**src/rtl/cpu_core_param.sv**
```systemverilog
// Parametrised multi-cycle core: byte-wide loadable instruction memory, 8-entry register file
// (R0 reads zero), ALU, jumps/branches, OUT strobe, HALT state and sticky illegal-opcode flag.
module cpu_core_param #(
    parameter  int DATA_W     = 8,
    parameter  int IMEM_DEPTH = 16,
    localparam int ADDR_W     = $clog2(IMEM_DEPTH)
) (
    input  logic              clk,
    input  logic              rst,
    input  logic              run,
    input  logic              load_en,
    input  logic [ADDR_W-1:0] load_addr,
    input  logic [7:0]        load_data,
    output logic [DATA_W-1:0] core_output,
    output logic              out_valid,
    output logic              halted,
    output logic              illegal,
    output logic [ADDR_W-1:0] pc_dbg
);

    typedef enum logic [2:0] {
        S_IDLE,
        S_FETCH_LO,
        S_FETCH_HI,
        S_EXEC,
        S_WB,
        S_HALT
    } state_t;

    localparam logic [3:0] OP_ADD  = 4'd1;
    localparam logic [3:0] OP_SUB  = 4'd2;
    localparam logic [3:0] OP_AND  = 4'd3;
    localparam logic [3:0] OP_OR   = 4'd4;
    localparam logic [3:0] OP_XOR  = 4'd5;
    localparam logic [3:0] OP_ADDI = 4'd6;
    localparam logic [3:0] OP_LI   = 4'd7;
    localparam logic [3:0] OP_OUT  = 4'd8;
    localparam logic [3:0] OP_JMP  = 4'd9;
    localparam logic [3:0] OP_JZ   = 4'd10;
    localparam logic [3:0] OP_HALT = 4'd15;

    logic [7:0]        imem [IMEM_DEPTH];
    logic [DATA_W-1:0] regs [8];
    state_t            state;
    logic [ADDR_W-1:0] pc;
    logic [15:0]       ir;
    logic [DATA_W-1:0] result;
    logic              take_branch;

    logic [3:0]        op;
    logic [2:0]        rd, rs1, rs2;
    logic [5:0]        imm6;
    logic [8:0]        imm9;
    logic [DATA_W-1:0] rs1_val, rs2_val;
    logic [DATA_W-1:0] alu_y;
    logic              writes_rd;
    logic              branch_y;
    logic              op_illegal;
    logic [ADDR_W-1:0] pc_plus1;
    logic [ADDR_W-1:0] target;

    assign op   = ir[15:12];
    assign rd   = ir[11:9];
    assign rs1  = ir[8:6];
    assign rs2  = ir[5:3];
    assign imm6 = ir[5:0];
    assign imm9 = ir[8:0];

    assign rs1_val  = (rs1 == 3'd0) ? '0 : regs[rs1];
    assign rs2_val  = (rs2 == 3'd0) ? '0 : regs[rs2];
    assign pc_plus1 = pc + ADDR_W'(1);
    assign target   = ADDR_W'(imm6);
    assign pc_dbg   = pc;

    assign op_illegal = (op >= 4'd11) && (op <= 4'd14);
    assign branch_y   = (op == OP_JMP) || ((op == OP_JZ) && (rs1_val == '0));

    // NOTE: every output of an always_comb gets a default first, otherwise an uncovered opcode infers a latch.
    always_comb begin
        alu_y     = '0;
        writes_rd = 1'b0;
        case (op)
            OP_ADD:  begin alu_y = rs1_val + rs2_val;         writes_rd = 1'b1; end
            OP_SUB:  begin alu_y = rs1_val - rs2_val;         writes_rd = 1'b1; end
            OP_AND:  begin alu_y = rs1_val & rs2_val;         writes_rd = 1'b1; end
            OP_OR:   begin alu_y = rs1_val | rs2_val;         writes_rd = 1'b1; end
            OP_XOR:  begin alu_y = rs1_val ^ rs2_val;         writes_rd = 1'b1; end
            OP_ADDI: begin alu_y = rs1_val + DATA_W'(imm6);   writes_rd = 1'b1; end
            OP_LI:   begin alu_y = DATA_W'(imm9);             writes_rd = 1'b1; end
            default: ;
        endcase
    end

    // NOTE: the instruction memory has no reset so a program survives rst and maps onto plain RAM.
    always_ff @(posedge clk) begin
        if (!rst && state == S_IDLE && load_en)
            imem[load_addr] <= load_data;
    end

    // NOTE: sequential state uses non-blocking assignments only, so every register samples pre-edge values.
    always_ff @(posedge clk) begin
        if (rst) begin
            state       <= S_IDLE;
            pc          <= '0;
            ir          <= '0;
            result      <= '0;
            take_branch <= 1'b0;
            core_output <= '0;
            out_valid   <= 1'b0;
            halted      <= 1'b0;
            illegal     <= 1'b0;
            for (int i = 0; i < 8; i++)
                regs[i] <= '0;
        end else begin
            out_valid <= 1'b0;
            unique case (state)
                S_IDLE: begin
                    if (run)
                        state <= S_FETCH_LO;
                end
                S_FETCH_LO: begin
                    ir[7:0] <= imem[pc];
                    state   <= S_FETCH_HI;
                end
                S_FETCH_HI: begin
                    ir[15:8] <= imem[pc_plus1];
                    pc       <= pc + ADDR_W'(2);
                    state    <= S_EXEC;
                end
                S_EXEC: begin
                    result      <= alu_y;
                    take_branch <= branch_y;
                    if (op_illegal)
                        illegal <= 1'b1;
                    if (op == OP_HALT) begin
                        halted <= 1'b1;
                        state  <= S_HALT;
                    end else begin
                        state <= S_WB;
                    end
                end
                S_WB: begin
                    // R0 is never written, so its reset zero is permanent
                    if (writes_rd && rd != 3'd0)
                        regs[rd] <= result;
                    if (op == OP_OUT) begin
                        core_output <= rs1_val;
                        out_valid   <= 1'b1;
                    end
                    if (take_branch)
                        pc <= target;
                    state <= S_FETCH_LO;
                end
                S_HALT: ;
                default: state <= S_IDLE;
            endcase
        end
    end

endmodule

```
**config.mk**
```make
export PLATFORM = ihp-sg13g2
export DESIGN_NAME = cpu_core_param
export DESIGN_NICKNAME = d
export VERILOG_FILES = /design/src/rtl/cpu_core_param.sv
export SDC_FILE = /design/constraint.sdc
export NUM_CORES = 1
export LEC_CHECK = 0
export BUFFER_PORTS_ARGS = -buffer_cell sg13g2_buf_4
export CORE_MARGIN = 20
export CORE_UTILIZATION = 67
export DETAILED_ROUTE_END_ITERATION = 6
export GPL_TIMING_DRIVEN = 1
export PLACE_DENSITY = 0.88
export SYNTH_ARGS = -nofsm -noshare
export SYNTH_HDL_FRONTEND = slang
export SYNTH_SLANG_ARGS = --single-unit
```
**constraint.sdc**
```tcl
create_clock -name clk -period 4.15 [get_ports clk]
set_input_delay 0.83 -clock clk [delete_from_list [all_inputs] [get_ports clk]]
set_output_delay 0.83 -clock clk [all_outputs]
set_load 0.02 [all_outputs]
```
**ihp-sg13g2_excerpts/config.mk**
```make
# Excerpt of ihp-sg13g2/config.mk
# A value set with ?= is a default, which the design's own settings replace.
export DONT_USE_CELLS += \
sg13g2_lgcp_1 \
sg13g2_sighold \
sg13g2_slgcp_1 \
sg13g2_dfrbp_2
export CORE_MARGIN ?= 17.5
export PLACE_DENSITY ?= 0.65
export MIN_ROUTING_LAYER    ?= Metal2
export MAX_ROUTING_LAYER    ?= Metal5
```
**ihp-sg13g2_excerpts/tech.lef**
```lef
# Excerpt of ihp-sg13g2/lef/sg13g2_tech.lef
LAYER Metal1
  TYPE ROUTING ;
  DIRECTION HORIZONTAL ;
  PITCH 0.42 ;
  WIDTH 0.16 ;
END Metal1
LAYER Metal2
  TYPE ROUTING ;
  DIRECTION VERTICAL ;
  PITCH 0.48 ;
  WIDTH 0.20 ;
END Metal2
LAYER Metal3
  TYPE ROUTING ;
  DIRECTION HORIZONTAL ;
  PITCH 0.42 ;
  WIDTH 0.20 ;
END Metal3
LAYER Metal4
  TYPE ROUTING ;
  DIRECTION VERTICAL ;
  PITCH 0.48 ;
  WIDTH 0.20 ;
END Metal4
LAYER Metal5
  TYPE ROUTING ;
  DIRECTION HORIZONTAL ;
  PITCH 0.42 ;
  WIDTH 0.20 ;
END Metal5
# Excerpt of ihp-sg13g2/lef/sg13g2_stdcell.lef
SITE CoreSite
  CLASS CORE ;
  SIZE 0.48 BY 3.78 ;
END CoreSite
```
**ihp-sg13g2_excerpts/setRC.tcl**
```tcl
# Excerpt of ihp-sg13g2/setRC.tcl
# Resistance in kohm and capacitance in pF, per um of wire. Final timing uses extracted values instead.
set_layer_rc -layer Metal2 -resistance 2.53519E-03 -capacitance 1.69121E-04
set_layer_rc -layer Metal3 -resistance 1.54329E-03 -capacitance 1.82832E-04
set_layer_rc -layer Metal4 -resistance 6.31424E-04 -capacitance 1.66454E-04
set_layer_rc -layer Metal5 -resistance 6.84051E-04 -capacitance 8.57431E-05
set_wire_rc -signal -resistance 2.07259E-03 -capacitance 1.73072E-04
set_wire_rc -clock -resistance 2.48603E-03 -capacitance 1.44812E-04
```
**ihp-sg13g2_excerpts/cells.lib**
```liberty
/* Excerpt of the cell library that the flow read, with its values unchanged. Cells: for some kinds
   of gate, the type with the most total area after synthesis of run 1. It also covers part of the
   worst setup path after synthesis of run 1. Delay tables are given for some arcs of that path. The
   other tables are samples, cut to their first index points. Other cells, attributes and tables are
   omitted. */
/* ihp-sg13g2/lib/sg13g2_stdcell_typ_1p20V_25C.lib */
library (sg13g2_stdcell_typ_1p20V_25C) {
  delay_model : table_lookup;
  capacitive_load_unit (1,pf);
  leakage_power_unit : "1pW";
  time_unit : "1ns";
  voltage_unit : "1V";
  input_threshold_pct_fall : 50;
  input_threshold_pct_rise : 50;
  nom_temperature : 25;
  nom_voltage : 1.2;
  output_threshold_pct_fall : 50;
  output_threshold_pct_rise : 50;
  slew_lower_threshold_pct_fall : 20;
  slew_lower_threshold_pct_rise : 20;
  slew_upper_threshold_pct_fall : 80;
  slew_upper_threshold_pct_rise : 80;
  operating_conditions (sg13g2_stdcell_typ_1p20V_25C) {
    process : 1;
    temperature : 25;
    voltage : 1.2;
  }
  power_lut_template (POWER_7x7ds1) {
    variable_1 : input_transition_time;
    variable_2 : total_output_net_capacitance;
  }
  lu_table_template (TIMING_DELAY_7x7ds1) {
    variable_1 : input_net_transition;
    variable_2 : total_output_net_capacitance;
  }
  power_lut_template (passive_POWER_7x1ds1) {
    variable_1 : input_transition_time;
  }
  cell (sg13g2_buf_1) {
    area : 7.2576;
    cell_leakage_power : 110.317;
    pin (X) {
      direction : "output";
      function : "A";
    }
    pin (A) {
      direction : "input";
      capacitance : 0.00226339;
      rise_capacitance : 0.00229273;
      fall_capacitance : 0.00223405;
    }
  }
  cell (sg13g2_buf_16) {
    area : 45.36;
    pin (X) {
      direction : "output";
      function : "A";
      timing () {
        related_pin : "A";
        timing_sense : positive_unate;
        timing_type : combinational;
        cell_rise (TIMING_DELAY_7x7ds1) {
          index_1 ("0.0186, 0.0966, 0.174, 0.3294, 0.6408, 1.263, 2.5074");
          index_2 ("0.001, 0.3744, 0.624, 1.0368, 1.728, 2.88, 4.8");
          values ( \
            "0.0559696, 0.129942, 0.174003, 0.246122, 0.366899, 0.567565, 0.901839", \
            "0.09361, 0.168776, 0.212744, 0.284899, 0.405533, 0.606663, 0.940961", \
            "0.118026, 0.195208, 0.238981, 0.311206, 0.431669, 0.632459, 0.966917", \
            "0.153532, 0.234971, 0.278392, 0.350112, 0.470125, 0.670778, 1.00496", \
            "0.20233, 0.294003, 0.336776, 0.408536, 0.527923, 0.72739, 1.06152", \
            "0.267844, 0.375442, 0.419163, 0.490642, 0.60992, 0.808407, 1.14129", \
            "0.357741, 0.487835, 0.534002, 0.609052, 0.728364, 0.926306, 1.25873" \
          );
        }
      }
    }
    pin (A) {
      direction : "input";
      capacitance : 0.0170499;
      rise_capacitance : 0.0173358;
      fall_capacitance : 0.016764;
    }
  }
  cell (sg13g2_dfrbpq_1) {
    area : 48.9888;
    cell_leakage_power : 510.516;
    pin (Q) {
      direction : "output";
      function : "IQ";
    }
    pin (CLK) {
      direction : "input";
      capacitance : 0.00276968;
      rise_capacitance : 0.00296935;
      fall_capacitance : 0.00253673;
      internal_power () {
        rise_power (passive_POWER_7x1ds1) {
          index_1 ("0.0186, 0.0966, 0.174");
          values ( \
            "0.0110468, 0.0106605, 0.0106869" \
          );
        }
      }
    }
    pin (D) {
      direction : "input";
      capacitance : 0.00141962;
      rise_capacitance : 0.00140953;
      fall_capacitance : 0.00142972;
    }
    pin (RESET_B) {
      direction : "input";
      capacitance : 0.00508666;
      rise_capacitance : 0.00509659;
      fall_capacitance : 0.00507838;
    }
    ff (IQ,IQN) {
      clear : "RESET_B'";
      clocked_on : "CLK";
      next_state : "D";
    }
  }
  cell (sg13g2_mux4_1) {
    area : 38.1024;
    cell_leakage_power : 464.975;
    pin (X) {
      direction : "output";
      function : "(A0*(!S0*!S1))+(A1*(S0*!S1))+(A2*(!S0*S1))+(A3*(S0*S1))";
      internal_power () {
        related_pin : "S1";
        rise_power (POWER_7x7ds1) {
          index_1 ("0.0186, 0.0966");
          index_2 ("0.001, 0.0234, 0.039");
          values ( \
            "0.00743647, 0.00773567, 0.00778137", \
            "0.00772987, 0.00809227, 0.00811607" \
          );
        }
      }
    }
    pin (A0) {
      direction : "input";
      capacitance : 0.0027824;
      rise_capacitance : 0.00282588;
      fall_capacitance : 0.00273892;
    }
    pin (A1) {
      direction : "input";
      capacitance : 0.00275974;
      rise_capacitance : 0.00280055;
      fall_capacitance : 0.00271894;
    }
    pin (A2) {
      direction : "input";
      capacitance : 0.00278105;
      rise_capacitance : 0.0028228;
      fall_capacitance : 0.0027393;
    }
    pin (A3) {
      direction : "input";
      capacitance : 0.00284281;
      rise_capacitance : 0.00288339;
      fall_capacitance : 0.00280222;
    }
    pin (S0) {
      direction : "input";
      capacitance : 0.00824878;
      rise_capacitance : 0.00983066;
      fall_capacitance : 0.0066669;
    }
    pin (S1) {
      direction : "input";
      capacitance : 0.00501805;
      rise_capacitance : 0.0050733;
      fall_capacitance : 0.0049628;
    }
  }
  cell (sg13g2_nand2_1) {
    area : 7.2576;
    cell_leakage_power : 81.2456;
    pin (Y) {
      direction : "output";
      function : "!(A*B)";
    }
    pin (A) {
      direction : "input";
      capacitance : 0.00288593;
      rise_capacitance : 0.00292764;
      fall_capacitance : 0.00284422;
    }
    pin (B) {
      direction : "input";
      capacitance : 0.00297812;
      rise_capacitance : 0.00309603;
      fall_capacitance : 0.0028602;
    }
  }
  cell (sg13g2_nor3_1) {
    area : 9.072;
    pin (Y) {
      direction : "output";
      function : "!(A+B+C)";
      timing () {
        related_pin : "C";
        timing_sense : negative_unate;
        timing_type : combinational;
        cell_fall (TIMING_DELAY_7x7ds1) {
          index_1 ("0.0186, 0.0966, 0.174, 0.3294, 0.6408, 1.263, 2.5074");
          index_2 ("0.001, 0.0234, 0.039, 0.0648, 0.108, 0.18, 0.3");
          values ( \
            "0.0238641, 0.073307, 0.106512, 0.161756, 0.253213, 0.406276, 0.661392", \
            "0.0474234, 0.119443, 0.155677, 0.211543, 0.303687, 0.456569, 0.71159", \
            "0.0598103, 0.153787, 0.196343, 0.257812, 0.352501, 0.50582, 0.760773", \
            "0.0751983, 0.2049, 0.259877, 0.334762, 0.441658, 0.601925, 0.857949", \
            "0.0941247, 0.279164, 0.354322, 0.453758, 0.587643, 0.774778, 1.05012", \
            "0.113784, 0.379457, 0.488376, 0.625412, 0.808695, 1.04882, 1.38001", \
            "0.127289, 0.50184, 0.662337, 0.86494, 1.12072, 1.45502, 1.88945" \
          );
        }
      }
    }
    pin (A) {
      direction : "input";
      capacitance : 0.00301098;
      rise_capacitance : 0.00297013;
      fall_capacitance : 0.00305182;
    }
    pin (B) {
      direction : "input";
      capacitance : 0.00302226;
      rise_capacitance : 0.00301265;
      fall_capacitance : 0.00303188;
    }
    pin (C) {
      direction : "input";
      capacitance : 0.00289876;
      rise_capacitance : 0.00297618;
      fall_capacitance : 0.00282134;
    }
  }
  cell (sg13g2_o21ai_1) {
    area : 9.072;
    cell_leakage_power : 126.64;
    pin (Y) {
      direction : "output";
      function : "!((A1+A2)*B1)";
    }
    pin (A1) {
      direction : "input";
      capacitance : 0.00337155;
      rise_capacitance : 0.00346418;
      fall_capacitance : 0.00327892;
    }
    pin (A2) {
      direction : "input";
      capacitance : 0.0033406;
      rise_capacitance : 0.00352754;
      fall_capacitance : 0.00315366;
    }
    pin (B1) {
      direction : "input";
      capacitance : 0.00320963;
      rise_capacitance : 0.00329962;
      fall_capacitance : 0.00311964;
    }
  }
  cell (sg13g2_or2_1) {
    area : 9.072;
    pin (X) {
      direction : "output";
      function : "(A+B)";
      timing () {
        related_pin : "B";
        timing_sense : positive_unate;
        timing_type : combinational;
        cell_fall (TIMING_DELAY_7x7ds1) {
          index_1 ("0.0186, 0.0966, 0.174, 0.3294, 0.6408, 1.263, 2.5074");
          index_2 ("0.001, 0.0234, 0.039, 0.0648, 0.108, 0.18, 0.3");
          values ( \
            "0.0860163, 0.150795, 0.186651, 0.244755, 0.340859, 0.500857, 0.767174", \
            "0.117977, 0.183621, 0.219802, 0.277703, 0.373874, 0.533891, 0.800031", \
            "0.140645, 0.207804, 0.244218, 0.302437, 0.398807, 0.558768, 0.825166", \
            "0.173712, 0.24389, 0.280525, 0.338969, 0.435678, 0.595908, 0.862273", \
            "0.219241, 0.296161, 0.333912, 0.39195, 0.488291, 0.648049, 0.914875", \
            "0.278542, 0.368128, 0.406942, 0.465618, 0.561354, 0.720658, 0.987016", \
            "0.355177, 0.464747, 0.507278, 0.568846, 0.667107, 0.827075, 1.09223" \
          );
        }
      }
    }
    pin (A) {
      direction : "input";
      capacitance : 0.00246875;
      rise_capacitance : 0.0024593;
      fall_capacitance : 0.00247819;
    }
    pin (B) {
      direction : "input";
      capacitance : 0.00229712;
      rise_capacitance : 0.00234896;
      fall_capacitance : 0.00224527;
    }
  }
}
```
Use of the excerpt's cells after synthesis of run 1
{ "synth_cells_by_type": {"columns": ["cell_type", "n", "total_area_um2"], "rows": [
  ["dfrbpq_1", 227, 11120.5],
  ["mux4_1", 97, 3695.9],
  ["nand2_1", 117, 849.1],
  ["buf_1", 101, 733.0],
  ["o21ai_1", 51, 462.7],
  ["nor3_1", 20, 181.4],
  ["buf_16", 3, 136.1],
  ["or2_1", 5, 45.4],
  ["types not in the excerpt (32)", 515, 6761.6],
  ["total", 1136, 23985.6]
]} }

Worst setup path after synthesis of run 1, arc by arc
Ideal clock, no wire load.
{ "synth_path_start": {"kind": "flip-flop to flip-flop", "launch_clk_at_ns": 0.0000} }
{ "synth_arcs": {"columns": ["cell_type", "pins", "edges", "input_slew_ns", "load_pF", "cell_delay_ns"], "rows": [
  ["dfrbpq_1", "CLK -> Q", "rise -> rise", 0.0000, 0.0173, 0.1948],
  ["buf_16", "A -> X", "rise -> rise", 0.0798, 0.0362, 0.0926],
  ["buf_16", "A -> X", "rise -> rise", 0.0258, 0.0510, 0.0693],
  ["mux2_1", "S -> X", "rise -> fall", 0.0269, 0.0028, 0.1475],
  ["mux4_1", "A3 -> X", "fall -> fall", 0.0350, 0.0215, 0.2522],
  ["nor4_2", "A -> Y", "fall -> rise", 0.0951, 0.0109, 0.1960],
  ["mux2_1", "S -> X", "rise -> fall", 0.1539, 0.0061, 0.2026],
  ["nor4_1", "B -> Y", "fall -> rise", 0.0440, 0.0060, 0.1784],
  ["nor3_1", "C -> Y", "rise -> fall", 0.1628, 0.0022, 0.0631],
  ["or2_1", "B -> X", "fall -> fall", 0.0490, 0.0086, 0.1206],
  ["nor3_2", "B -> Y", "fall -> rise", 0.0445, 0.0065, 0.0975],
  ["o21ai_1", "A1 -> Y", "rise -> fall", 0.0821, 0.0055, 0.0886],
  ["and3_1", "B -> X", "fall -> fall", 0.0577, 0.0023, 0.0875],
  ["or3_1", "C -> X", "fall -> fall", 0.0210, 0.0014, 0.1150]
]} }
{ "synth_capture": {"arrival_time_ns": 1.9056, "required_time_ns": 4.0288, "path_slack_ns": 2.1232} }

==> results of run 1 <==
## cell usage after synthesis (all sizes together)
cell      n  area (µm²)
nor3     23         230
a22oi    19         206
mux4     97        3700
nand3b    3        38.1
or3       2        27.2
mux2    199        3620
xnor2     9         131
nor2     57         421
buf     124        1160
and2     16         145
or4       1        14.5
tiehi     1        7.26
nor4      6        76.2
o21ai    51         463
and3      3        38.1
or2       6        56.2
xor2      6        87.1
inv      18         107
nand2b   16         145
nand2   117         849
a21oi    53         497
dfrbpq  227       11100
nand3    11        99.8
nand4     4        43.5
a21o     13         165
a221oi    9         131
nor2b    45         408
## worst max-delay path, delay by kind of cell, from the launching register on
| kind | cells | cell delay [ns] |
|---|---|---|
| compound gates | 6 | 1.30 |
| flops | 1 | 0.29 |
| simple gates | 5 | 0.99 |
## cells by family (layout without fill, tap and decap cells)
| family | after synthesis | after routing | share of synthesized area |
|---|---|---|---|
| other cells | 1 | 227 | 0.000303 |
| xor+xnor | 15 | 15 | 0.00908 |
| mux | 296 | 296 | 0.305 |
| compound gates | 145 | 145 | 0.0609 |
| flops | 227 | 227 | 0.464 |
| buf+inv | 142 | 180 | 0.0530 |
| simple gates | 310 | 310 | 0.108 |
## worst paths after layout
check / to / cells after the start / from / slack, ns
max reg2reg: result[7] / 11 / ir[8] / 1.45
max: result[7] / 11 / ir[8] / 1.45
min: halted / 2 / halted / 0.29
min reg2reg: halted / 2 / halted / 0.29
## registers in the layout, summed over array words and instances (netlist names)
register     cells
imem           128
regs            56
ir              16
core_output      8
result           8
pc_dbg           4
state            3
halted           1
illegal          1
out_valid        1
take_branch      1
## per-stage QoR
stage | cells | util | instance area, µm²
final | 1400 | 0.780 | 27300
after global routing | 1400 | 0.780 | 27300
after CTS | 1400 | 0.780 | 27300
after detailed placement | 1358 | 0.731 | 25600
after global placement | 1358 | 0.731 | 25600
after floorplan | 1362 | - | 25600
## layout make-up
cell class,count,share of cell area
sequential,227,0.408
multi-input combinational,766,0.425
inverter,18,0.00393
clock buffer,42,0.0627
timing repair buffer,120,0.0399
tie,227,0.0604
## power groups by stage
| stage | Clock (mW) | Combinational (mW) | Sequential, mW |
|---|---|---|---|
| after CTS | 1.98 | 0.546 | 3.47 |
| after global routing | 2.05 | 0.595 | 3.50 |
| after floorplan | 0 | 0.468 | 3.42 |
| after global placement | 0 | 0.520 | 3.47 |
| after detailed placement | 0 | 0.538 | 3.49 |
| final | 1.97 | 0.555 | 3.47 |
## layer usage
layer,vias to the layer above,share of wire
Metal1,4668,-
Metal2,4426,0.55
Metal3,391,0.39
Metal4,4,0.062
Metal5,-,0.00041
==> flow_metrics.py, run 1 <==
metrics = {
    "synth": {
        "synth_cells": 1136,
        "syn-cell-area_um2": 24000,
        "synth_cell_types": 40,
        "synth_seq_cells": 227,
        "ys_seq_area_frac": 0.464,
        "yosys_warnings": 1,
        "avgSynthCellArea_um2": 21.1,
    },
    "global_route": {
        "grt_pass1_wl_um": 70800,
        "grt_start_max_net_pins": 9,
        "antenna_found_initial": 0,
        "grt_pass1_vias": 9384,
        "use_metal2": 0.322,
        "use_metal4": 0.00370,
        "overflow": 0,
        "grt_busiest_layer": "Metal2",
        "grtUsagemetal3": 0.161,
        "grt_usage": 0.117,
    },
    "critical_path": {
        "timing.critical_path.mode_cell": "o21ai_1",
        "path_cells": "nor2b_1 > a22oi_1 > o21ai_1 > nand3_1 > a21o_1 > o21ai_1 > a221oi_1 > nor3_2 > o21ai_1 > and3_1 > or3_1",
        "cp_max_fo": 8,
        "cp-start-kind": "register",
        "crit_path_end_kind": "register",
        "cp_data_arrival_time_ns": 2.87,
        "max_stage_delay_ns": 0.50,
        "slowest_stage": "o21ai_1",
        "crit_type": "register to register",
        "worstPathRequired_ns": 4.32,
    },
    "pwr": {
        "powerDensity_nw_per_um2": 220,
        "total_power_mw": 6.00,
        "power_leakage_nw": 666,
        "power.internal_mw": 4.96,
        "seqPwrFrac": 0.579,
        "p_clk_frac": 0.329,
        "comb_power_share": 0.093,
        "p_sw_mw": 1.04,
        "switching_share": 0.173,
        "vdd_drop_max_mv": 2.79,
    },
    "sta": {
        "finalClockSkew_ns": 0.00425,
        "finalHoldViolCount": 0,
        "relSlewSlack": 0.580,
        "timing.fmax_mhz": 371,
        "setup_tns_ns": 0,
        "worst_pin_slew_ns": 1.05,
        "finalCritPeriodShare": 0.650,
        "timing.final.crit_period_ns": 2.70,
        "setup_viol": 0,
        "fanout_violations": 0,
        "rsz0062_at_grt": "no",
        "setup_ws_ns": 1.45,
        "slew_viol_final": 0,
        "holdWs_ns": 0.294,
    },
    "clock_tree": {
        "clock_path_buffers": 3,
        "clkLatencyLatePin_ns": 0.29,
        "clkSinkCount": 227,
        "ctsHoldBuffers": 0,
        "cts_buffers": 38,
        "postCtsSetupBuffers": 0,
        "clk_pin_slew_ns": 0.02,
        "cts_tree": "built",
        "cts.repair.resized": 0,
        "root_buffer": "buf_8",
        "cts-htree-levels": 3,
    },
    "layout": {
        "n_antenna_cell": 0,
        "fill_cells": 1319,
        "mostFrequentLayoutCells": "dfrbpq_1 (227), tiehi (227), mux2_1 (195), nand2_1 (117), mux4_1 (97)",
        "multi_input_area_um2": 11600,
        "drive_gt1_frac": 0.0643,
        "nNetsFinal": 1414,
        "ff_latch_area_um2": 11100,
        "syn_to_final_growth_pct": 13.6,
    },
    "die": {
        "tap_cells": 0,
        "dieArea_um2": 52500,
        "die_x_um": 229,
        "std_cell_rows": 49,
        "start_util": 0.687,
        "die_h_um": 229,
        "io_pins": 31,
        "core_area_um2": 34900,
    },
    "placed_design": {
        "dp_hpwl_um": 33500,
        "detailedPlace.worstSlack_ns": 1.28,
        "gp_congestion": 0.496,
        "port_buffers": 30,
    },
    "run": {
        "maxCapViolCount": 0,
    },
    "detailed_routing": {
        "wl_per_cell_um": 32.9,
        "wl_metal2_um": 25100,
        "wl_metal4_um": 2840,
        "drt_first_pass_iters": 6,
        "drt-initial-drc-count": 832,
        "routed_wl_um": 46100,
        "vias_per_cell": 6.78,
        "vias": 9489,
        "metal3_length_um": 18100,
        "route.detailed.drc": 0,
        "ant_nets": 0,
    },
    "min_path": {
        "min_path_type": "register to register",
    },
    "status": {
        "run_status": "completed",
    },
}
No activity file was read; power rests on OpenSTA's default activity.
==> run 2, diff against run 1 <==
--- a/config.mk
+++ b/config.mk
@@ -7,10 +7,10 @@
 export LEC_CHECK = 0
 export BUFFER_PORTS_ARGS = -buffer_cell sg13g2_buf_4
 export CORE_MARGIN = 20
-export CORE_UTILIZATION = 67
+export CORE_UTILIZATION = 56
 export DETAILED_ROUTE_END_ITERATION = 6
 export GPL_TIMING_DRIVEN = 1
-export PLACE_DENSITY = 0.88
+export PLACE_DENSITY = 0.78
 export SYNTH_ARGS = -nofsm -noshare
 export SYNTH_HDL_FRONTEND = slang
 export SYNTH_SLANG_ARGS = --single-unit
==> constraint.sdc (replaced) <==
create_clock -name clk -period 2.3 [get_ports clk]
set_input_delay 0.46 -clock clk [delete_from_list [all_inputs] [get_ports clk]]
set_output_delay 0.46 -clock clk [all_outputs]
set_load 0.02 [all_outputs]
==> flow_metrics.py, run 2 (synthesis gave the netlist of run 1 again) <==
metrics = {
    "status": {
        "run_status": "completed",
    },
    "global_route": {
        "grt_pass1_vias": 9675,
        "grt_pass1_wl_um": 68800,
        "use_metal2": 0.252,
        "grt_usage": 0.0966,
        "use_metal4": 0.00271,
        "grtUsagemetal3": 0.143,
        "grt_start_max_net_pins": 9,
        "antenna_found_initial": 0,
        "grt_busiest_layer": "Metal2",
        "overflow": 0,
    },
    "pwr": {
        "vdd_drop_max_mv": 5.43,
        "power_leakage_nw": 1080,
        "powerDensity_nw_per_um2": 389,
        "total_power_mw": 10.8,
    },
    "critical_path": {
        "path_cells": "buf_8 > buf_1 > and2_1 > mux4_1 > buf_2 > nand2b_1 > nand4_1 > a21o_1 > o21ai_1 > buf_1 > inv_1 > o21ai_1 > xor2_1 > a221oi_1 > a21oi_1",
        "cp-start-kind": "register",
        "reg2reg_to": "result[4]",
        "rr_worst_depth": 15,
        "critical_path_buf_inv_count": 5,
        "slowest_stage": "dfrbpq_1",
        "r2r-start": "ir[4]",
        "crit_type": "register to register",
        "worstPathRequired_ns": 2.47,
        "max_stage_delay_ns": 0.24,
        "r2r_slack_ns": 0.11,
        "cp_max_fo": 8,
        "cp_top_family": "compound AO/OA/AOI/OAI gates",
        "cp_data_arrival_time_ns": 2.36,
        "crit_path_end_kind": "register",
    },
    "sta": {
        "finalHoldViolCount": 0,
        "worst_pin_slew_ns": 0.681,
        "slew_viol_final": 0,
        "relSlewSlack": 0.728,
        "timing.fmax_mhz": 457,
        "setup_viol": 0,
        "setup_tns_ns": 0,
        "setup_ws_ns": 0.110,
        "finalCritPeriodShare": 0.952,
        "timing.final.crit_period_ns": 2.19,
        "finalClockSkew_ns": 0.00456,
        "fanout_violations": 0,
    },
    "layout": {
        "mostFrequentLayoutCells": "dfrbpq_1 (227), tiehi (227), mux2_1 (195), nand2_1 (117), buf_1 (116)",
        "fin_area_um2": 27700,
        "syn_to_final_growth_pct": 15.4,
        "reg.largest.list": "imem: 128 flops, regs: 56 flops, ir: 16 flops",
        "nNetsFinal": 1462,
        "n_antenna_cell": 0,
        "largest_register_ffs": 128,
        "finalCoreUtilization": 0.657,
        "largest_register": "imem",
        "drive_gt1_frac": 0.0787,
        "fill_cells": 1940,
    },
    "die": {
        "dieArea_um2": 61000,
        "die_h_um": 247,
        "die_x_um": 247,
        "tap_cells": 0,
        "start_util": 0.569,
        "io_pins": 31,
        "core_area_um2": 42100,
        "std_cell_rows": 54,
    },
    "placed_design": {
        "gp_congestion": 0.493,
        "placed_area_um2": 25900,
        "dp_hpwl_um": 33600,
        "detailedPlace.worstSlack_ns": 0.110,
        "port_buffers": 30,
    },
    "run": {
        "maxCapViolCount": 0,
    },
    "min_path": {
        "min_path_type": "register to register",
        "worstHoldEndpoint": "illegal",
        "min_from": "illegal",
        "holdPathStages": 2,
    },
    "clock_tree": {
        "postCtsSetupBuffers": 0,
        "cts-htree-levels": 3,
        "cts_buffers": 38,
        "root_buffer": "buf_8",
        "clkLatencyLatePin_ns": 0.29,
        "clock_path_buffers": 3,
        "clk_pin_slew_ns": 0.02,
        "clkSinkCount": 227,
        "cts_tree": "built",
    },
    "detailed_routing": {
        "ant_nets": 0,
        "routed_wl_um": 44600,
        "route.detailed.drc": 0,
        "drt-initial-drc-count": 538,
        "wl_per_cell_um": 30.8,
        "vias_per_cell": 6.49,
        "vias": 9401,
        "drt_first_pass_iters": 5,
    },
}
run 2: final cells by class:
class | count | area (µm²) | share of cell area
multi-input cells | 766 | 11600 | 0.419
flip-flops and latches | 227 | 11100 | 0.402
clock buffers | 42 | 1710 | 0.0617
tie cells | 227 | 1650 | 0.0595
repair buffers | 168 | 1510 | 0.0544
inverters | 18 | 107 | 0.00387
run 2: timing repair:
action	4_1_cts	5_1_grt
hold buffers	0	0
setup endpoints to repair	0	2
resized for setup	0	6
run 2: routing by layer:
metal / routed length (µm) / part of all wire / vias to the layer above
Metal5: 48 / 0.0011 / -
Metal4: 1780 / 0.040 / 7
Metal3: 18400 / 0.41 / 239
Metal1: - / - / 4766
Metal2: 24300 / 0.55 / 4389
run 2: metrics by stage:
stage	hold WS, ns	cells
finish	0.293	1448
global route	0.301	1448
CTS	0.297	1448
detailed placement	0.289	1406
global placement	0.288	1406
floorplan	0.281	1362
run 2: how the worst max path moves through the flow:
stage	from	to	slack, ns	cells after the start
5_1_grt	ir[4]	result[4]	-0.006	15
2_1_floorplan	ir[4]	result[7]	0.27	13
3_3_place_gp	ir[4]	result[4]	0.19	15
4_1_cts	ir[4]	result[7]	0.11	12
3_5_place_dp	ir[4]	result[7]	0.11	12
6_report	ir[4]	result[4]	0.11	15
run 2: power breakdown:
| group | switching [mW] | internal (mW) |
|---|---|---|
| clock network | 1.19 | 2.37 |
| logic | 0.387 | 0.609 |
| registers | 0.254 | 5.98 |
| total | 1.83 | 8.96 |
run 2: worst reg2reg max path, stage delays in order (launching register included):
cell      delay [ns]
dfrbpq_1        0.24
buf_8           0.12
buf_1           0.12
and2_1          0.10
mux4_1          0.22
buf_2           0.14
nand2b_1        0.09
nand4_1         0.18
a21o_1          0.17
o21ai_1         0.11
buf_1           0.12
inv_1           0.04
o21ai_1         0.10
xor2_1          0.09
a221oi_1        0.14
a21oi_1         0.09
==> run 3, diff against run 2 <==
--- a/config.mk
+++ b/config.mk
@@ -7,10 +7,10 @@
 export LEC_CHECK = 0
 export BUFFER_PORTS_ARGS = -buffer_cell sg13g2_buf_4
 export CORE_MARGIN = 20
-export CORE_UTILIZATION = 56
+export CORE_UTILIZATION = 60
 export DETAILED_ROUTE_END_ITERATION = 6
 export GPL_TIMING_DRIVEN = 1
-export PLACE_DENSITY = 0.78
+export PLACE_DENSITY = 0.8
 export SYNTH_ARGS = -nofsm -noshare
 export SYNTH_HDL_FRONTEND = slang
 export SYNTH_SLANG_ARGS = --single-unit
==> constraint.sdc (replaced) <==
create_clock -name clk -period 2.4 [get_ports clk]
set_input_delay 0.48 -clock clk [delete_from_list [all_inputs] [get_ports clk]]
set_output_delay 0.48 -clock clk [all_outputs]
set_load 0.02 [all_outputs]
==> flow_metrics.py, run 3 (synthesis gave the netlist of run 1 again) <==
metrics = {
    "clock_tree": {
        "clock_path_buffers": 3,
        "cts_tree": "built",
        "clkLatencyLatePin_ns": 0.30,
        "clk_pin_slew_ns": 0.03,
        "root_buffer": "buf_8",
        "cts_buffers": 38,
        "cts-htree-levels": 3,
        "clkSinkCount": 227,
    },
    "die": {
        "tap_cells": 0,
        "dieArea_um2": 57600,
        "die_x_um": 240,
        "std_cell_rows": 52,
        "io_pins": 31,
        "die_h_um": 240,
        "core_area_um2": 39200,
        "start_util": 0.611,
    },
    "sta": {
        "setup_viol": 0,
        "finalClockSkew_ns": 0.0126,
        "finalHoldViolCount": 0,
        "worst_pin_slew_ns": 0.591,
        "relSlewSlack": 0.764,
        "timing.fmax_mhz": 444,
        "rsz0062_at_grt": "no",
        "finalCritPeriodShare": 0.938,
        "slew_viol_final": 0,
        "fanout_violations": 0,
        "setup_tns_ns": 0,
        "timing.final.crit_period_ns": 2.25,
    },
    "layout": {
        "largest_register_ffs": 128,
        "syn_to_final_growth_pct": 14.9,
        "mostFrequentLayoutCells": "dfrbpq_1 (227), tiehi (227), mux2_1 (195), nand2_1 (117), buf_1 (112)",
        "reg.largest.list": "imem: 128 flops, regs: 56 flops, ir: 16 flops",
        "largest_register": "imem",
        "nNetsFinal": 1452,
        "finalCoreUtilization": 0.702,
        "drive_gt1_frac": 0.0744,
        "n_antenna_cell": 0,
        "final_cell_count_no_fill": 1438,
    },
    "placed_design": {
        "dp_hpwl_um": 33300,
        "gp_congestion": 0.489,
        "port_buffers": 30,
        "dp.cells": 1395,
    },
    "critical_path": {
        "cp_top_family": "simple AND/OR/NAND/NOR gates",
        "crit_type": "register to register",
        "critical_path_buf_inv_count": 1,
        "r2r_slack_ns": 0.15,
        "cp_max_fo": 8,
        "cp-start-kind": "register",
        "crit_path_end_kind": "register",
        "worstPathRequired_ns": 2.58,
        "max_stage_delay_ns": 0.31,
        "path_cells": "buf_2 > mux2_2 > mux4_1 > nor4_2 > mux2_1 > nor4_1 > nor3_1 > or2_1 > nor3_2 > o21ai_1 > and3_1 > or3_1",
        "cp_data_arrival_time_ns": 2.43,
        "slowest_stage": "mux4_1",
    },
    "detailed_routing": {
        "vias": 9497,
        "vias_per_cell": 6.60,
        "wl_per_cell_um": 31.4,
        "routed_wl_um": 45100,
        "drt-initial-drc-count": 578,
        "route.detailed.drc": 0,
        "drt_first_pass_iters": 5,
        "ant_nets": 0,
    },
    "global_route": {
        "antenna_found_initial": 0,
        "grt_pass1_vias": 9618,
        "grt_start_max_net_pins": 9,
        "grt_pass1_wl_um": 68800,
        "overflow": 0,
        "grt_usage": 0.102,
    },
    "pwr": {
        "comb_power_share": 0.092,
        "p_clk_frac": 0.330,
        "power.internal_mw": 8.58,
        "p_sw_mw": 1.78,
        "switching_share": 0.172,
        "power_leakage_nw": 917,
        "powerDensity_nw_per_um2": 376,
        "total_power_mw": 10.4,
        "seqPwrFrac": 0.578,
        "vdd_drop_max_mv": 4.90,
    },
    "run": {
        "maxCapViolCount": 0,
    },
    "min_path": {
        "min_path_type": "register to register",
    },
    "status": {
        "run_status": "completed",
    },
}
run 3: changes by cell type in the layout (fill, tap and decap cells not counted), sizes merged:
cell,change
buf,-10
run 3: final timing paths:
check              start         to  depth (start not counted)
hold reg to reg   halted     halted                          2
hold / removal    halted     halted                          2
setup reg to reg   ir[4]  result[7]                         12
setup / recovery   ir[4]  result[7]                         12
run 3: what timing repair did:
item | in CTS | in global routing
gates resized for setup | 0 | 4
setup buffers | 0 | 1
hold buffers | 0 | 0
endpoints found under the setup margin | 0 | 2
run 3: final cells by class:
class	count	area (µm²)
fillers	1649	11700
repair buffers	158	1390
flip-flops and latches	227	11100
inverters	18	107
multi-input cells	766	11600
clock buffers	42	1710
tie cells	227	1650
run 3: through the flow:
stage / area, µm² / hold slack (ns) / worst slack, ns
after CTS: 27600 / 0.302 / 0.0572
after global routing: 27600 / 0.322 / 0.0265
after floorplan: 25600 / 0.281 / 0.373
final: 27600 / 0.299 / 0.148
after global placement: 25800 / 0.288 / 0.167
after detailed placement: 25800 / 0.294 / 0.0581
run 3: worst min-delay path, delay by kind of cell, from the launching register on:
family          cells  cell delay, ns
compound gates      1            0.05
buf+inv             1            0.03
flops               1            0.18
run 3: power groups by stage:
stage	Sequential, mW	Combinational (mW)	Clock (mW)
floorplan	5.91	0.810	0
global placement	5.99	0.908	0
detailed placement	6.02	0.929	0
CTS	5.98	0.939	3.44
global route	6.03	1.02	3.56
finish	5.99	0.950	3.42
run 3: per-layer routing:
| layer | track usage | up-vias | routed length, µm |
|---|---|---|---|
| Metal2 | 0.273 | 4489 | 25100 |
| Metal3 | 0.148 | 271 | 18100 |
| Metal4 | 0.00211 | 4 | 1820 |
| Metal5 | 0 | - | 48 |
| Metal1 | - | 4733 | - |
